===== src/rtl/irq_priority_encoder_pkg.sv =====
// Shared definitions for the interrupt priority encoder slice.
// Contents:
//   irq_state_t        - grant FSM states (IDLE / GRANT / SERVICE)
//   IRQ_N_DEFAULT      - default number of request lines
//   IRQ_IDX_W_DEFAULT  - default index width, log2 of the line count
package irq_priority_encoder_pkg;

  localparam int unsigned IRQ_N_DEFAULT     = 8;
  localparam int unsigned IRQ_IDX_W_DEFAULT = 3;

  typedef enum logic [1:0] {
    ST_IDLE    = 2'd0,
    ST_GRANT   = 2'd1,
    ST_SERVICE = 2'd2
  } irq_state_t;

endpackage


===== src/rtl/irq_priority_encoder_prio.sv =====
// priority_encoder: combinational N -> IDX_W encoder. The lowest set index wins.
// This block is reusable anywhere in the datapath.
// Ports:
//   vec  [N]     - input vector
//   idx  [IDX_W] - index of the lowest set bit (0 when vec is empty)
//   any          - high when any bit of vec is set
module priority_encoder #(
  parameter int unsigned N     = 8,
  parameter int unsigned IDX_W = 3
) (
  input  logic [N-1:0]     vec,
  output logic [IDX_W-1:0] idx,
  output logic             any
);

  always_comb begin
    idx = '0;
    any = 1'b0;
    for (int unsigned i = 0; i < N; i++) begin
      if (vec[i] && !any) begin
        idx = i[IDX_W-1:0];
        any = 1'b1;
      end
    end
  end

endmodule


===== src/rtl/irq_priority_encoder.sv =====
// irq_priority_encoder: registered interrupt priority encoder that uses a
// request/ack/done handshake toward the CPU control unit.
// Ports:
//   clk, rst        - clock and synchronous active-high reset
//   en              - global enable. It gates new grants only.
//   req     [N]     - level request lines. Bit 0 has the highest priority.
//   mask_we, mask_d - mask register write (1 = masked)
//   ack             - control unit accepts the presented grant
//   done            - control unit has finished servicing
//   valid           - idx holds an unacknowledged grant
//   idx     [IDX_W] - granted request index. It holds its value when idle.
//   busy            - grant acknowledged and service in progress
//   pending [N]     - pending event register
module irq_priority_encoder
  import irq_priority_encoder_pkg::*;
#(
  parameter int unsigned N     = IRQ_N_DEFAULT,
  parameter int unsigned IDX_W = IRQ_IDX_W_DEFAULT
) (
  input  logic             clk,
  input  logic             rst,
  input  logic             en,
  input  logic [N-1:0]     req,
  input  logic             mask_we,
  input  logic [N-1:0]     mask_d,
  input  logic             ack,
  input  logic             done,
  output logic             valid,
  output logic [IDX_W-1:0] idx,
  output logic             busy,
  output logic [N-1:0]     pending
);

  irq_state_t       state_q, state_d;
  logic [N-1:0]     req_q;
  logic [N-1:0]     mask_q;
  logic [N-1:0]     eligible;
  logic [N-1:0]     set_vec;
  logic [N-1:0]     clr_vec;
  logic [IDX_W-1:0] enc_idx;
  logic             enc_any;
  logic [IDX_W-1:0] idx_d;

  assign set_vec  = req & ~req_q;
  assign eligible = pending & ~mask_q;

  priority_encoder #(
    .N     (N),
    .IDX_W (IDX_W)
  ) u_prio (
    .vec (eligible),
    .idx (enc_idx),
    .any (enc_any)
  );

  always_comb begin
    state_d = state_q;
    idx_d   = idx;
    clr_vec = '0;
    unique case (state_q)
      ST_IDLE: begin
        if (en && enc_any) begin
          idx_d   = enc_idx;
          state_d = ST_GRANT;
        end
      end
      ST_GRANT: begin
        // ack takes priority: a simultaneous done is dropped here.
        if (ack) begin
          clr_vec[idx] = 1'b1;
          state_d      = ST_SERVICE;
        end
      end
      ST_SERVICE: begin
        if (done) state_d = ST_IDLE;
      end
      default: state_d = ST_IDLE;
    endcase
  end

  always_ff @(posedge clk) begin
    if (rst) begin
      state_q <= ST_IDLE;
      idx     <= '0;
      req_q   <= '0;
      mask_q  <= '0;
      pending <= '0;
    end else begin
      state_q <= state_d;
      idx     <= idx_d;
      req_q   <= req;
      if (mask_we) mask_q <= mask_d;
      // A new edge on the bit being acknowledged survives the clear.
      pending <= (pending & ~clr_vec) | set_vec;
    end
  end

  assign valid = (state_q == ST_GRANT);
  assign busy  = (state_q == ST_SERVICE);

endmodule


===== config.mk =====
export PLATFORM = ihp-sg13g2
export DESIGN_NAME = irq_priority_encoder
export DESIGN_NICKNAME = d
export VERILOG_FILES = /design/src/rtl/irq_priority_encoder_pkg.sv /design/src/rtl/irq_priority_encoder_prio.sv /design/src/rtl/irq_priority_encoder.sv
export SDC_FILE = /design/constraint.sdc
export NUM_CORES = 1
export LEC_CHECK = 0
export ABC_AREA = 1
export BUFFER_PORTS_ARGS = -buffer_cell sg13g2_buf_2
export CAP_MARGIN = 15
export CORE_ASPECT_RATIO = 1.2
export CORE_MARGIN = 20
export CORE_UTILIZATION = 45
export CTS_CLUSTER_SIZE = 7
export DETAILED_ROUTE_END_ITERATION = 8
export PLACE_DENSITY = 0.72
export RECOVER_POWER = 25
export SLEW_MARGIN = 20
export SYNTH_ARGS = -nofsm -noshare
export SYNTH_HDL_FRONTEND = slang
export SYNTH_SLANG_ARGS = --single-unit
export TNS_END_PERCENT = 50

===== constraint.sdc =====
create_clock -name clk -period 1.45 [get_ports clk]
set_clock_uncertainty 0.2 [all_clocks]
set_input_delay 0.2175 -clock clk [delete_from_list [all_inputs] [get_ports clk]]
set_output_delay 0.2175 -clock clk [all_outputs]
set_load 0.05 [all_outputs]

===== ihp-sg13g2_excerpts/config.mk =====
# Some lines of ihp-sg13g2/config.mk
# The design's config.mk overrides what is set with ?=.
export DONT_USE_CELLS += \
sg13g2_lgcp_1 \
sg13g2_sighold \
sg13g2_slgcp_1 \
sg13g2_dfrbp_2
export CORE_MARGIN ?= 17.5
export PLACE_DENSITY ?= 0.65
export MIN_ROUTING_LAYER    ?= Metal2
export MAX_ROUTING_LAYER    ?= Metal5

===== ihp-sg13g2_excerpts/tech.lef =====
# Some lines of ihp-sg13g2/lef/sg13g2_tech.lef
LAYER Metal1
  TYPE ROUTING ;
  DIRECTION HORIZONTAL ;
  PITCH 0.42 ;
  WIDTH 0.16 ;
END Metal1
LAYER Metal2
  TYPE ROUTING ;
  DIRECTION VERTICAL ;
  PITCH 0.48 ;
  WIDTH 0.20 ;
END Metal2
LAYER Metal3
  TYPE ROUTING ;
  DIRECTION HORIZONTAL ;
  PITCH 0.42 ;
  WIDTH 0.20 ;
END Metal3
LAYER Metal4
  TYPE ROUTING ;
  DIRECTION VERTICAL ;
  PITCH 0.48 ;
  WIDTH 0.20 ;
END Metal4
LAYER Metal5
  TYPE ROUTING ;
  DIRECTION HORIZONTAL ;
  PITCH 0.42 ;
  WIDTH 0.20 ;
END Metal5
# Some lines of ihp-sg13g2/lef/sg13g2_stdcell.lef
SITE CoreSite
  CLASS CORE ;
  SIZE 0.48 BY 3.78 ;
END CoreSite

===== ihp-sg13g2_excerpts/setRC.tcl =====
# Some lines of ihp-sg13g2/setRC.tcl
# kohm/um and pF/um, for estimates until the routed wires are extracted.
set_layer_rc -layer Metal2 -resistance 2.53519E-03 -capacitance 1.69121E-04
set_layer_rc -layer Metal3 -resistance 1.54329E-03 -capacitance 1.82832E-04
set_layer_rc -layer Metal4 -resistance 6.31424E-04 -capacitance 1.66454E-04
set_layer_rc -layer Metal5 -resistance 6.84051E-04 -capacitance 8.57431E-05
set_wire_rc -signal -resistance 2.07259E-03 -capacitance 1.73072E-04
set_wire_rc -clock -resistance 2.48603E-03 -capacitance 1.44812E-04

===== ihp-sg13g2_excerpts/cells.lib =====
/* An excerpt, not the whole library; the values are those that the flow read. Cells: for some kinds
   of gate, the type with the most total area after synthesis (run 1). It also covers part of the
   worst setup path after layout (run 1). Some of that path's arcs have their delay table, with only
   the index points near the path's slews and loads. Of an arc's conditions, only those that set its
   delay on the path are kept. Everything else is left out. */
/* ihp-sg13g2/lib/sg13g2_stdcell_typ_1p20V_25C.lib */
library (sg13g2_stdcell_typ_1p20V_25C) {
  delay_model : table_lookup;
  capacitive_load_unit (1,pf);
  leakage_power_unit : "1pW";
  time_unit : "1ns";
  voltage_unit : "1V";
  input_threshold_pct_fall : 50;
  input_threshold_pct_rise : 50;
  nom_temperature : 25;
  nom_voltage : 1.2;
  output_threshold_pct_fall : 50;
  output_threshold_pct_rise : 50;
  slew_lower_threshold_pct_fall : 20;
  slew_lower_threshold_pct_rise : 20;
  slew_upper_threshold_pct_fall : 80;
  slew_upper_threshold_pct_rise : 80;
  operating_conditions (sg13g2_stdcell_typ_1p20V_25C) {
    process : 1;
    temperature : 25;
    voltage : 1.2;
  }
  lu_table_template (TIMING_DELAY_7x7ds1) {
    variable_1 : input_net_transition;
    variable_2 : total_output_net_capacitance;
  }
  cell (sg13g2_a21oi_1) {
    area : 9.072;
    cell_leakage_power : 114.477;
    pin (Y) {
      direction : "output";
      function : "!((A1*A2)+B1)";
      timing () {
        related_pin : "B1";
        timing_sense : negative_unate;
        timing_type : combinational;
        when : "(A1 * !A2)";
        cell_rise (TIMING_DELAY_7x7ds1) {
          index_1 ("0.0186, 0.0966");
          index_2 ("0.001, 0.0234");
          values ( \
            "0.0442518, 0.177882", \
            "0.0714742, 0.213119" \
          );
        }
      }
    }
    pin (A1) {
      direction : "input";
      capacitance : 0.00301392;
      rise_capacitance : 0.00298592;
      fall_capacitance : 0.00304192;
    }
    pin (A2) {
      direction : "input";
      capacitance : 0.00304949;
      rise_capacitance : 0.00309582;
      fall_capacitance : 0.00300316;
    }
    pin (B1) {
      direction : "input";
      capacitance : 0.00287829;
      rise_capacitance : 0.0029488;
      fall_capacitance : 0.00280779;
    }
  }
  cell (sg13g2_dfrbpq_1) {
    area : 48.9888;
    cell_leakage_power : 510.516;
    pin (Q) {
      direction : "output";
      function : "IQ";
    }
    pin (CLK) {
      direction : "input";
      capacitance : 0.00276968;
      rise_capacitance : 0.00296935;
      fall_capacitance : 0.00253673;
    }
    pin (D) {
      direction : "input";
      capacitance : 0.00141962;
      rise_capacitance : 0.00140953;
      fall_capacitance : 0.00142972;
    }
    pin (RESET_B) {
      direction : "input";
      capacitance : 0.00508666;
      rise_capacitance : 0.00509659;
      fall_capacitance : 0.00507838;
    }
    ff (IQ,IQN) {
      clear : "RESET_B'";
      clocked_on : "CLK";
      next_state : "D";
    }
  }
  cell (sg13g2_dlygate4sd3_1) {
    area : 16.3296;
    pin (X) {
      direction : "output";
      function : "A";
      timing () {
        related_pin : "A";
        timing_sense : positive_unate;
        timing_type : combinational;
        cell_rise (TIMING_DELAY_7x7ds1) {
          index_1 ("0.0186, 0.0966");
          index_2 ("0.001, 0.0234");
          values ( \
            "0.345051, 0.422955", \
            "0.385669, 0.463611" \
          );
        }
        cell_fall (TIMING_DELAY_7x7ds1) {
          index_1 ("0.0186, 0.0966");
          index_2 ("0.001, 0.0234, 0.039");
          values ( \
            "0.35893, 0.437052, 0.476526", \
            "0.402075, 0.480173, 0.51913" \
          );
        }
      }
    }
    pin (A) {
      direction : "input";
      capacitance : 0.00150175;
      rise_capacitance : 0.00148316;
      fall_capacitance : 0.00152035;
    }
  }
  cell (sg13g2_inv_1) {
    area : 5.4432;
    cell_leakage_power : 63.0032;
    pin (Y) {
      direction : "output";
      function : "!(A)";
    }
    pin (A) {
      direction : "input";
      capacitance : 0.00286745;
      rise_capacitance : 0.0029192;
      fall_capacitance : 0.00281571;
    }
  }
  cell (sg13g2_inv_2) {
    area : 7.2576;
    pin (Y) {
      direction : "output";
      function : "!(A)";
      timing () {
        related_pin : "A";
        timing_sense : negative_unate;
        timing_type : combinational;
        cell_rise (TIMING_DELAY_7x7ds1) {
          index_1 ("0.0186, 0.0966, 0.174");
          index_2 ("0.001, 0.0468");
          values ( \
            "0.0178818, 0.0843021", \
            "0.0336635, 0.126716", \
            "0.0413265, 0.160105" \
          );
        }
      }
    }
    pin (A) {
      direction : "input";
      capacitance : 0.00567488;
      rise_capacitance : 0.0057764;
      fall_capacitance : 0.00557335;
    }
  }
  cell (sg13g2_nand2_2) {
    area : 10.8864;
    cell_leakage_power : 160.595;
    pin (Y) {
      direction : "output";
      function : "!(A*B)";
    }
    pin (A) {
      direction : "input";
      capacitance : 0.00559162;
      rise_capacitance : 0.00568422;
      fall_capacitance : 0.00549903;
    }
    pin (B) {
      direction : "input";
      capacitance : 0.00571313;
      rise_capacitance : 0.00595231;
      fall_capacitance : 0.00547395;
    }
  }
  cell (sg13g2_o21ai_1) {
    area : 9.072;
    pin (Y) {
      direction : "output";
      function : "!((A1+A2)*B1)";
      timing () {
        related_pin : "B1";
        timing_sense : negative_unate;
        timing_type : combinational;
        when : "(!A1 * A2)";
        cell_fall (TIMING_DELAY_7x7ds1) {
          index_1 ("0.0186, 0.0966");
          index_2 ("0.001, 0.0234");
          values ( \
            "0.0305325, 0.125421", \
            "0.0513187, 0.164905" \
          );
        }
      }
    }
    pin (A1) {
      direction : "input";
      capacitance : 0.00337155;
      rise_capacitance : 0.00346418;
      fall_capacitance : 0.00327892;
    }
    pin (A2) {
      direction : "input";
      capacitance : 0.0033406;
      rise_capacitance : 0.00352754;
      fall_capacitance : 0.00315366;
    }
    pin (B1) {
      direction : "input";
      capacitance : 0.00320963;
      rise_capacitance : 0.00329962;
      fall_capacitance : 0.00311964;
    }
  }
}

# ---- The excerpt's cells in the synthesized netlist (run 1)
# lib_cell count area_um2
set synth_cell_usage {}
lappend synth_cell_usage {dfrbpq_1 29 1420.7}
lappend synth_cell_usage {nand2_2 11 119.8}
lappend synth_cell_usage {a21oi_1 12 108.9}
lappend synth_cell_usage {inv_1 19 103.4}
lappend synth_cell_usage {o21ai_1 10 90.7}
lappend synth_cell_usage {inv_2 4 29.0}
lappend synth_cell_usage {{types not in the excerpt (13)} 68 611.2}
lappend synth_cell_usage {{all cells} 153 2483.6}

# ---- Slew, load and delay along the final worst setup path (run 1)
# With extracted wires. A load is pins plus wire; the timer also models wire resistance, so a delay can differ from the table's value at that load.
dict set report layout_launch {
  kind {input port to flip-flop}
  input_arrival_ns 0.2175
}
# lib_cell pins edges wire_delay_in_ns input_transition_ns output_load_pF arc_delay_ns out_arrival_ns
set layout_path_arcs {}
lappend layout_path_arcs {dlygate4sd3_1 {A -> X} {fall -> fall} 0.0000 0.0000 0.0033 0.3566 0.5741}
lappend layout_path_arcs {buf_2 {A -> X} {fall -> fall} 0.0000 0.0377 0.0241 0.1010 0.6752}
lappend layout_path_arcs {inv_2 {A -> Y} {fall -> rise} 0.0002 0.0489 0.0296 0.0715 0.7468}
lappend layout_path_arcs {o21ai_1 {B1 -> Y} {rise -> fall} 0.0006 0.0706 0.0084 0.0797 0.8271}
lappend layout_path_arcs {a21oi_1 {B1 -> Y} {fall -> rise} 0.0001 0.0689 0.0019 0.0675 0.8948}
lappend layout_path_arcs {dlygate4sd3_1 {A -> X} {rise -> rise} 0.0000 0.0514 0.0023 0.3668 1.2616}
dict set report layout_capture {
  arrival_ns 1.2616
  required_time_ns 1.3458
  path_slack_ns 0.0842
}

==> results of run 1 <==
[layer usage]
layer / wire, um / GRT usage [%] / part of all wire [%] / vias to the layer above
Metal4: 62 / 0 / 1.3 / 0
Metal3: 1870 / 7.69 / 40 / 15
Metal1: - / - / - / 652
Metal5: 0 / 0 / 0 / -
Metal2: 2800 / 15.3 / 59 / 482
[flip-flops by register name (all words and copies together) (netlist names)]
register / count
idx: 3
mask_q: 8
pending: 8
req_q: 8
state_q: 2
[Yosys cell counts]
master	count	share of area, %
tiehi	1	0.29
inv_1	19	4.2
nor2_1	13	3.8
nand2b_1	5	1.8
a21oi_1	12	4.4
nand2_2	11	4.8
inv_2	4	1.2
o21ai_1	10	3.7
nand2_1	5	1.5
nor2b_1	11	4.0
inv_4	2	0.88
nand3_1	11	4.0
nor2_2	6	2.6
nor2b_2	1	0.51
buf_2	2	0.73
nor3_1	1	0.37
a22oi_1	8	3.5
buf_1	2	0.58
dfrbpq_1	29	57
[worst paths after layout]
path,from,end,slack (ns),cells past startpoint
worst min register to register,mask_q[2]$_SDFFE_PP0P_,mask_q[2]$_SDFFE_PP0P_,0.10,2
worst max-delay path,rst,mask_q[7]$_SDFFE_PP0P_,0.08,6
worst max register to register,state_q[0]$_SDFFE_PP0P_,pending[5]$_SDFF_PP0_,0.39,7
worst min-delay path,done,state_q[1]$_SDFFE_PP0P_,0.008,3
[power by group through the flow]
stage          registers [mW]  logic (mW)  clock network [mW]
6_report                 1.17       0.261               0.427
5_1_grt                  1.18       0.286               0.472
4_1_cts                  1.18       0.263               0.438
3_5_place_dp             1.19       0.241                   0
3_3_place_gp             1.18       0.235                   0
2_1_floorplan            1.22       0.125                   0
[area by class of cell]
type / instances / area share (%)
sequential: 29 / 42.4
multi-input combinational: 94 / 26.0
timing repair buffer: 51 / 16.3
tie: 29 / 6.29
inverter: 25 / 4.66
clock buffer: 9 / 3.90
clock inverter: 3 / 0.488
[per-stage QoR]
stage                     hold WS, ns  total power [mW]  cells
after floorplan                0.0691              1.35    181
after global placement         0.0832              1.42    215
after detailed placement       0.0914              1.43    215
after CTS                     0.00353              1.88    240
after global routing          0.00221              1.94    240
final                         0.00829              1.86    240
[repair_timing]
item	CTS	global route
hold buffers	13	0
endpoints found under the setup margin	0	2
endpoints found under the hold margin	10	0
gates resized for setup	0	1
[layout by cell type (no fill, tap or decap), types with 8 or more instances in the layout]
master / n
dlygate4sd3_1: 13
nor2b_1: 11
tiehi: 29
buf_2: 31
o21ai_1: 10
a21oi_1: 12
buf_4: 9
dfrbpq_1: 29
nand2_2: 11
nand3_1: 11
inv_1: 21
a22oi_1: 8
nor2_1: 13
[kinds of logic (layout without fill, tap and decap cells)]
family / after synthesis / after routing / synth area share [%]
other cells: 1 / 29 / 0.292
compound gates: 30 / 30 / 11.5
simple gates: 64 / 64 / 23.5
flops: 29 / 29 / 57.2
buf+inv: 29 / 88 / 7.52
[critical path: cells and delay by family]
kind | cells | cell delay [ns]
compound gates | 2 | 0.15
buf+inv | 4 | 0.90
==> results.py, run 1 <==
metrics = {
    "routing": {
        "drc": 0,
        "ant_nets": 0,
        "drt-initial-drc-count": 60,
        "post_drt_via_cell_ratio": 4.79,
        "wirelength_um": 4730,
        "num_vias": 1149,
        "drt_first_pass_iters": 4,
        "wire_per_inst_um": 19.7,
    },
    "timing": {
        "drv_fanout": 0,
        "fmax_mhz": 732,
        "worstMarginPinSlew_ns": 0.219,
        "setup_viol": 0,
        "fin_crit_sh_pct": 94.2,
        "rsz0062_at_grt": "false",
        "maxSlewViolCount": 0,
        "finalCriticalPeriod_ns": 1.37,
        "fin_ws_ns": 0.0842,
        "setup_tns_ns": 0,
        "hold_violations": 0,
        "slew-limit-headroom_pct": 91.3,
    },
    "global_route": {
        "track_usage_pct": 5.53,
        "antenna_found_initial": 0,
        "grt.overflow.total": 0,
        "first_global_vias": 1231,
        "grt_max_degree": 9,
        "grt_pass1_wl_um": 7600,
    },
    "synthesis": {
        "seq_area_frac_synth_pct": 57.2,
        "syn_inst": 153,
        "synth_cell_type_count": 19,
        "yosysWarnings": 1,
        "synth_area_per_cell_sq_um": 16.2,
        "syn_area_sq_um": 2480,
        "ys_ff_latch": 29,
    },
    "worst_setup_path": {
        "crit_path_end_kind": "register",
        "critPathSlowestCell": "dlygate4sd3_1",
        "cpMostUsedCell": "dlygate4sd3_1",
        "critPathMaxStageDelay_ns": 0.37,
        "crit_fanout": 6,
        "start_kind": "primary input",
        "arrival_ns": 1.26,
        "crit_chain": "dlygate4sd3_1 > buf_2 > inv_2 > o21ai_1 > a21oi_1 > dlygate4sd3_1",
        "worstPathRequired_ns": 1.35,
        "worstSetupPathType": "in2reg",
    },
    "job": {
        "max_cap_violations": 0,
    },
    "floorplanning": {
        "dieWidth_um": 108,
        "core_area_sq_um": 5080,
        "initial_utilization_pct": 48.9,
        "rows": 20,
        "die-area_sq_um": 13100,
        "io_pins": 35,
        "die_h_um": 121,
        "taps": 0,
    },
    "power": {
        "p_sw_share_pct": 20.5,
        "power_leakage_nw": 127,
        "power_switching_uw": 381,
        "ir_worst_vdd_uv": 4450,
        "power_frac_seq_pct": 63.1,
        "power_density_nw_per_um2": 556,
        "p_int_mw": 1.48,
        "clkPwrFrac_pct": 22.9,
        "comb_power_share_pct": 14.0,
    },
    "layout": {
        "drive_above_1_share_pct": 27.1,
        "seqCellArea_sq_um": 1420,
        "multi_input_area_sq_um": 869,
        "design_area_sq_um": 3350,
        "fin_util_pct": 65.9,
        "antennaDiodeCount": 0,
        "fillers": 261,
        "syn_to_final_growth_pct": 34.8,
        "nNetsFinal": 261,
    },
    "cts": {
        "clockBufferDepth": 2,
        "h-tree-depth": 3,
        "post-cts-setup-buffers": 0,
        "cts_tree": "done",
        "cts_made_buffers": 9,
        "clk_latency_ns": 0.22,
        "ctsRootBufferMaster": "buf_4",
        "cts.clk_slew.worst_paths_ns": 0.03,
        "cts.sinks": 29,
    },
    "placement": {
        "dp.final_hpwl_um": 3810,
        "place_area_sq_um": 2990,
        "pre_cts_slack_ns": 0.397,
        "port_buffers": 34,
        "place_congestion": 0.483,
    },
    "run_status": {
        "status": "complete, no violations",
    },
    "min_path": {
        "min_path_type": "in2reg",
    },
}
Note: power is estimated with default switching activity, not from simulation.
==> inputs of run 2 (changes only) <==
==> constraint.sdc (replaced) <==
create_clock -name clk -period 1.6 [get_ports clk]
set_clock_uncertainty 0.2 [all_clocks]
set_input_delay 0.24 -clock clk [delete_from_list [all_inputs] [get_ports clk]]
set_output_delay 0.24 -clock clk [all_outputs]
set_load 0.05 [all_outputs]
==> results.py, run 2 (same netlist as run 1, synthesis figures left out) <==
metrics = {
    "timing": {
        "fin_crit_sh_pct": 91.7,
        "rsz0062_at_grt": "false",
        "drv_fanout": 0,
        "fmax_mhz": 681,
        "maxSlewViolCount": 0,
        "hold_violations": 0,
        "setup_tns_ns": 0,
        "worstMarginPinSlew_ns": 0.223,
        "setup_viol": 0,
        "slew-limit-headroom_pct": 91.1,
        "finalCriticalPeriod_ns": 1.47,
    },
    "global_route": {
        "first_global_vias": 1259,
        "track_usage_pct": 5.75,
        "grt_pass1_wl_um": 7790,
        "grt_busiest_layer": "Metal2",
        "grt.overflow.total": 0,
        "grt_use_metal4_pct": 0.375,
        "metal3_usage_pct": 7.75,
        "grt_max_degree": 9,
        "grt_util_metal2_pct": 15.9,
        "antenna_found_initial": 0,
    },
    "cts": {
        "clockBufferDepth": 2,
        "cts.sinks": 29,
        "clk_latency_ns": 0.22,
        "h-tree-depth": 3,
        "cts_tree": "done",
        "ctsRootBufferMaster": "buf_4",
        "cts_made_buffers": 9,
        "post_cts_resized": 0,
        "cts.clk_slew.worst_paths_ns": 0.04,
    },
    "layout": {
        "fillers": 273,
        "antennaDiodeCount": 0,
        "top_regs": "mask_q: 8 flops, pending: 8 flops, req_q: 8 flops",
        "nNetsFinal": 261,
        "fin_util_pct": 65.8,
        "drive_above_1_share_pct": 26.3,
        "syn_to_final_growth_pct": 34.6,
        "layout_commonest_cell": "buf_2",
        "layout.cells.most_common_list": "buf_2, dfrbpq_1, tiehi, inv_1",
        "stdcell_count": 240,
        "design_area_sq_um": 3340,
    },
    "job": {
        "max_cap_violations": 0,
    },
    "routing": {
        "wirelength_um": 4770,
        "drt-initial-drc-count": 37,
        "wire_per_inst_um": 19.9,
        "drt_first_pass_iters": 4,
        "drc": 0,
        "post_drt_via_cell_ratio": 4.79,
        "num_vias": 1150,
        "ant_nets": 0,
    },
    "run_status": {
        "status": "complete, no violations",
    },
    "power": {
        "power_leakage_nw": 126,
        "total_power_mw": 1.69,
        "ir_worst_vdd_uv": 3140,
        "power_density_nw_per_um2": 504,
    },
    "placement": {
        "place_area_sq_um": 2990,
        "port_buffers": 34,
        "dp.cells": 215,
        "dp.final_hpwl_um": 3790,
        "place_congestion": 0.483,
    },
    "min_path": {
        "whs_endpoint": "state_q[1]$_SDFFE_PP0P_",
        "min_delay_path_depth": 3,
        "min_path_type": "in2reg",
        "min_from": "done",
    },
    "floorplanning": {
        "core_area_sq_um": 5080,
        "rows": 20,
        "initial_utilization_pct": 48.9,
        "die_h_um": 121,
        "die-area_sq_um": 13100,
        "taps": 0,
        "dieWidth_um": 108,
        "io_pins": 35,
    },
    "worst_setup_path": {
        "crit_chain": "dlygate4sd3_1 > buf_1 > inv_1 > o21ai_1 > a21oi_1 > dlygate4sd3_1",
        "worstPathRequired_ns": 1.50,
        "ff2ff_setup_slack_ns": 0.52,
        "crit-reg2reg-capture": "idx[1]$_SDFFE_PP0P_",
        "crit_fanout": 6,
        "arrival_ns": 1.37,
        "critPathSlowestCell": "dlygate4sd3_1",
        "reg2regPathDepth": 6,
        "critPathMaxStageDelay_ns": 0.38,
        "start_kind": "primary input",
        "reg2reg_from": "pending[6]$_SDFF_PP0_",
        "crit_path_end_kind": "register",
        "cpMostUsedCell": "dlygate4sd3_1",
        "worstSetupPathType": "in2reg",
    },
}
-- run 2: changes by cell type in the layout (fill, tap and decap cells not counted) --
cell   change
buf_1      +1
inv_1      +1
buf_2      -1
inv_2      -1
-- run 2: how the worst max path moves through the flow --
stage,from,end,slack (ns),depth (start not counted)
2_1_floorplan,state_q[0]$_SDFFE_PP0P_,pending[6]$_SDFF_PP0_,0.46,7
3_3_place_gp,en,idx[1]$_SDFFE_PP0P_,0.51,8
3_5_place_dp,en,idx[1]$_SDFFE_PP0P_,0.52,8
4_1_cts,rst,mask_q[6]$_SDFFE_PP0P_,0.19,6
5_1_grt,rst,mask_q[6]$_SDFFE_PP0P_,0.07,6
6_report,rst,mask_q[7]$_SDFFE_PP0P_,0.13,6
-- run 2: through the flow --
| stage | hold slack [ns] | setup slack (ns) |
|---|---|---|
| 2_1_floorplan | 0.0691 | 0.459 |
| 5_1_grt | 0.0124 | 0.0745 |
| 6_report | 0.0262 | 0.132 |
| 4_1_cts | 0.0214 | 0.189 |
| 3_3_place_gp | 0.0863 | 0.514 |
| 3_5_place_dp | 0.0910 | 0.523 |
-- run 2: metal layers --
layer	vias up	wire length [um]
Metal1	657	-
Metal2	473	2720
Metal3	20	1870
Metal4	0	182
Metal5	-	0
-- run 2: cell type report --
type / count / area [sq um] / share of cell area, %
clock buffers: 9 / 131 / 3.91
clock inverters: 3 / 16.3 / 0.488
inverters: 25 / 154 / 4.61
multi-input cells: 94 / 869 / 26.0
flip-flops and latches: 29 / 1420 / 42.5
tie cells: 29 / 210 / 6.29
repair buffers: 51 / 543 / 16.2
-- run 2: power breakdown --
| part | internal (mW) | total (mW) | switching (mW) |
|---|---|---|---|
| combinational | 0.0925 | 0.237 | 0.144 |
| sequential | 1.04 | 1.06 | 0.0253 |
| clock | 0.211 | 0.385 | 0.175 |
| total | 1.34 | 1.69 | 0.344 |
-- run 2: worst max-delay path: cells and delay by family --
family / cells / cell delay (ns)
buffers and inverters: 4 / 0.98
AO/OA/AOI/OAI: 2 / 0.15
-- run 2: timing repair --
| item | 4_1_cts | 5_1_grt |
|---|---|---|
| setup buffers | 0 | 0 |
| hold endpoints to repair | 10 | 0 |
| hold buffers | 13 | 0 |
==> inputs of run 3 (changes only) <==
--- a/config.mk
+++ b/config.mk
@@ -15,6 +15,7 @@
 export DETAILED_ROUTE_END_ITERATION = 8
 export PLACE_DENSITY = 0.72
 export RECOVER_POWER = 25
+export REMOVE_ABC_BUFFERS = 1
 export SLEW_MARGIN = 20
 export SYNTH_ARGS = -nofsm -noshare
 export SYNTH_HDL_FRONTEND = slang
==> results.py, run 3 (same netlist as run 1, synthesis figures left out) <==
metrics = {
    "worst_setup_path": {
        "critPathMaxStageDelay_ns": 0.37,
        "arrival_ns": 1.32,
        "worstPathRequired_ns": 1.50,
        "cpMostUsedCell": "dlygate4sd3_1",
        "critPathSlowestCell": "dlygate4sd3_1",
        "start_kind": "primary input",
        "crit_path_end_kind": "register",
        "crit_fanout": 7,
        "crit_chain": "dlygate4sd3_1 > buf_1 > inv_1 > o21ai_1 > a21oi_1 > dlygate4sd3_1",
        "worstSetupPathType": "in2reg",
    },
    "global_route": {
        "first_global_vias": 1250,
        "grt_max_degree": 9,
        "antenna_found_initial": 0,
        "grt.overflow.total": 0,
        "grt_pass1_wl_um": 7610,
        "track_usage_pct": 5.59,
    },
    "placement": {
        "dp.final_hpwl_um": 3690,
        "place_congestion": 0.513,
        "pre_cts_slack_ns": 0.496,
        "port_buffers": 34,
    },
    "layout": {
        "seqCellArea_sq_um": 1420,
        "top_regs": "mask_q: 8 flops, pending: 8 flops, req_q: 8 flops",
        "syn_to_final_growth_pct": 34.4,
        "antennaDiodeCount": 0,
        "nNetsFinal": 261,
        "fin_util_pct": 65.7,
        "fillers": 261,
        "multi_input_area_sq_um": 869,
        "drive_above_1_share_pct": 25.0,
        "layout.cells.most_common_list": "dfrbpq_1, tiehi, buf_2, inv_1",
    },
    "timing": {
        "fin_crit_sh_pct": 89.3,
        "setup_viol": 0,
        "worstMarginPinSlew_ns": 0.231,
        "holdWs_ns": 0.0237,
        "maxSlewViolCount": 0,
        "slew-limit-headroom_pct": 90.8,
        "fmax_mhz": 700,
        "fin_ws_ns": 0.171,
        "setup_tns_ns": 0,
        "drv_fanout": 0,
        "hold_violations": 0,
        "finalCriticalPeriod_ns": 1.43,
        "rsz0062_at_grt": "false",
    },
    "cts": {
        "cts_hold_buf": 13,
        "cts_made_buffers": 9,
        "post-cts-setup-buffers": 0,
        "h-tree-depth": 3,
        "cts.clk_slew.worst_paths_ns": 0.04,
        "post_cts_resized": 0,
        "cts.sinks": 29,
        "clockBufferDepth": 2,
        "clk_latency_ns": 0.21,
        "cts_tree": "done",
        "ctsRootBufferMaster": "buf_4",
    },
    "routing": {
        "wl_metal2_um": 2880,
        "drt-initial-drc-count": 32,
        "drt_first_pass_iters": 4,
        "wirelength_um": 4730,
        "post_drt_via_cell_ratio": 4.70,
        "num_vias": 1127,
        "wire_per_inst_um": 19.7,
        "metal4_length_um": 33,
        "route.metal3.wl_um": 1820,
        "drc": 0,
        "ant_nets": 0,
    },
    "floorplanning": {
        "core_area_sq_um": 5080,
        "die-area_sq_um": 13100,
        "dieWidth_um": 108,
        "rows": 20,
        "initial_utilization_pct": 48.9,
        "taps": 0,
        "die_h_um": 121,
        "io_pins": 35,
    },
    "power": {
        "power_leakage_nw": 127,
        "ir_worst_vdd_uv": 5790,
        "power_density_nw_per_um2": 502,
    },
    "job": {
        "max_cap_violations": 0,
    },
    "run_status": {
        "status": "complete, no violations",
    },
    "min_path": {
        "min_path_type": "in2reg",
    },
}
[run 3: per-stage QoR]
step | total power [mW] | instances | instance area, sq um
after floorplan | 1.22 | 177 | 2650
after global placement | 1.29 | 215 | 2990
after detailed placement | 1.29 | 215 | 2990
after CTS | 1.69 | 240 | 3350
after global routing | 1.75 | 240 | 3340
final | 1.68 | 240 | 3340
[run 3: path summary, 6_finish.rpt]
| kind | startpoint | endpoint | slack (ns) | depth (start not counted) |
|---|---|---|---|---|
| worst max-delay path | rst | mask_q[7]$_SDFFE_PP0P_ | 0.17 | 6 |
| worst min-delay path | done | state_q[1]$_SDFFE_PP0P_ | 0.02 | 3 |
| worst max register to register | state_q[0]$_SDFFE_PP0P_ | pending[3]$_SDFF_PP0_ | 0.53 | 7 |
| worst min register to register | mask_q[3]$_SDFFE_PP0P_ | mask_q[3]$_SDFFE_PP0P_ | 0.10 | 2 |
[run 3: routing by layer]
layer	share of wire, %	vias to the layer above	global-route usage [%]
Metal5	0	-	0
Metal4	0.70	0	0
Metal3	38	11	7.90
Metal2	61	463	15.3
Metal1	-	653	-
[run 3: area by class of cell]
| cell class | count | area share [%] |
|---|---|---|
| Tie cell | 29 | 6.30 |
| Inverter | 25 | 4.62 |
| Clock buffer | 9 | 3.91 |
| Clock inverter | 3 | 0.489 |
| Sequential cell | 29 | 42.6 |
| Multi-Input combinational cell | 94 | 26.0 |
| Timing Repair Buffer | 51 | 16.1 |
[run 3: where the power goes]
group / switching, mW / total, mW / internal [mW]
clock: 0.167 / 0.378 / 0.211
combinational: 0.144 / 0.235 / 0.0909
sequential: 0.0246 / 1.06 / 1.04
total: 0.336 / 1.68 / 1.34
[run 3: worst max-delay path: cells and delay by family]
family	cells	cell delay (ns)
AO/OA/AOI/OAI	2	0.14
buffers and inverters	4	0.95
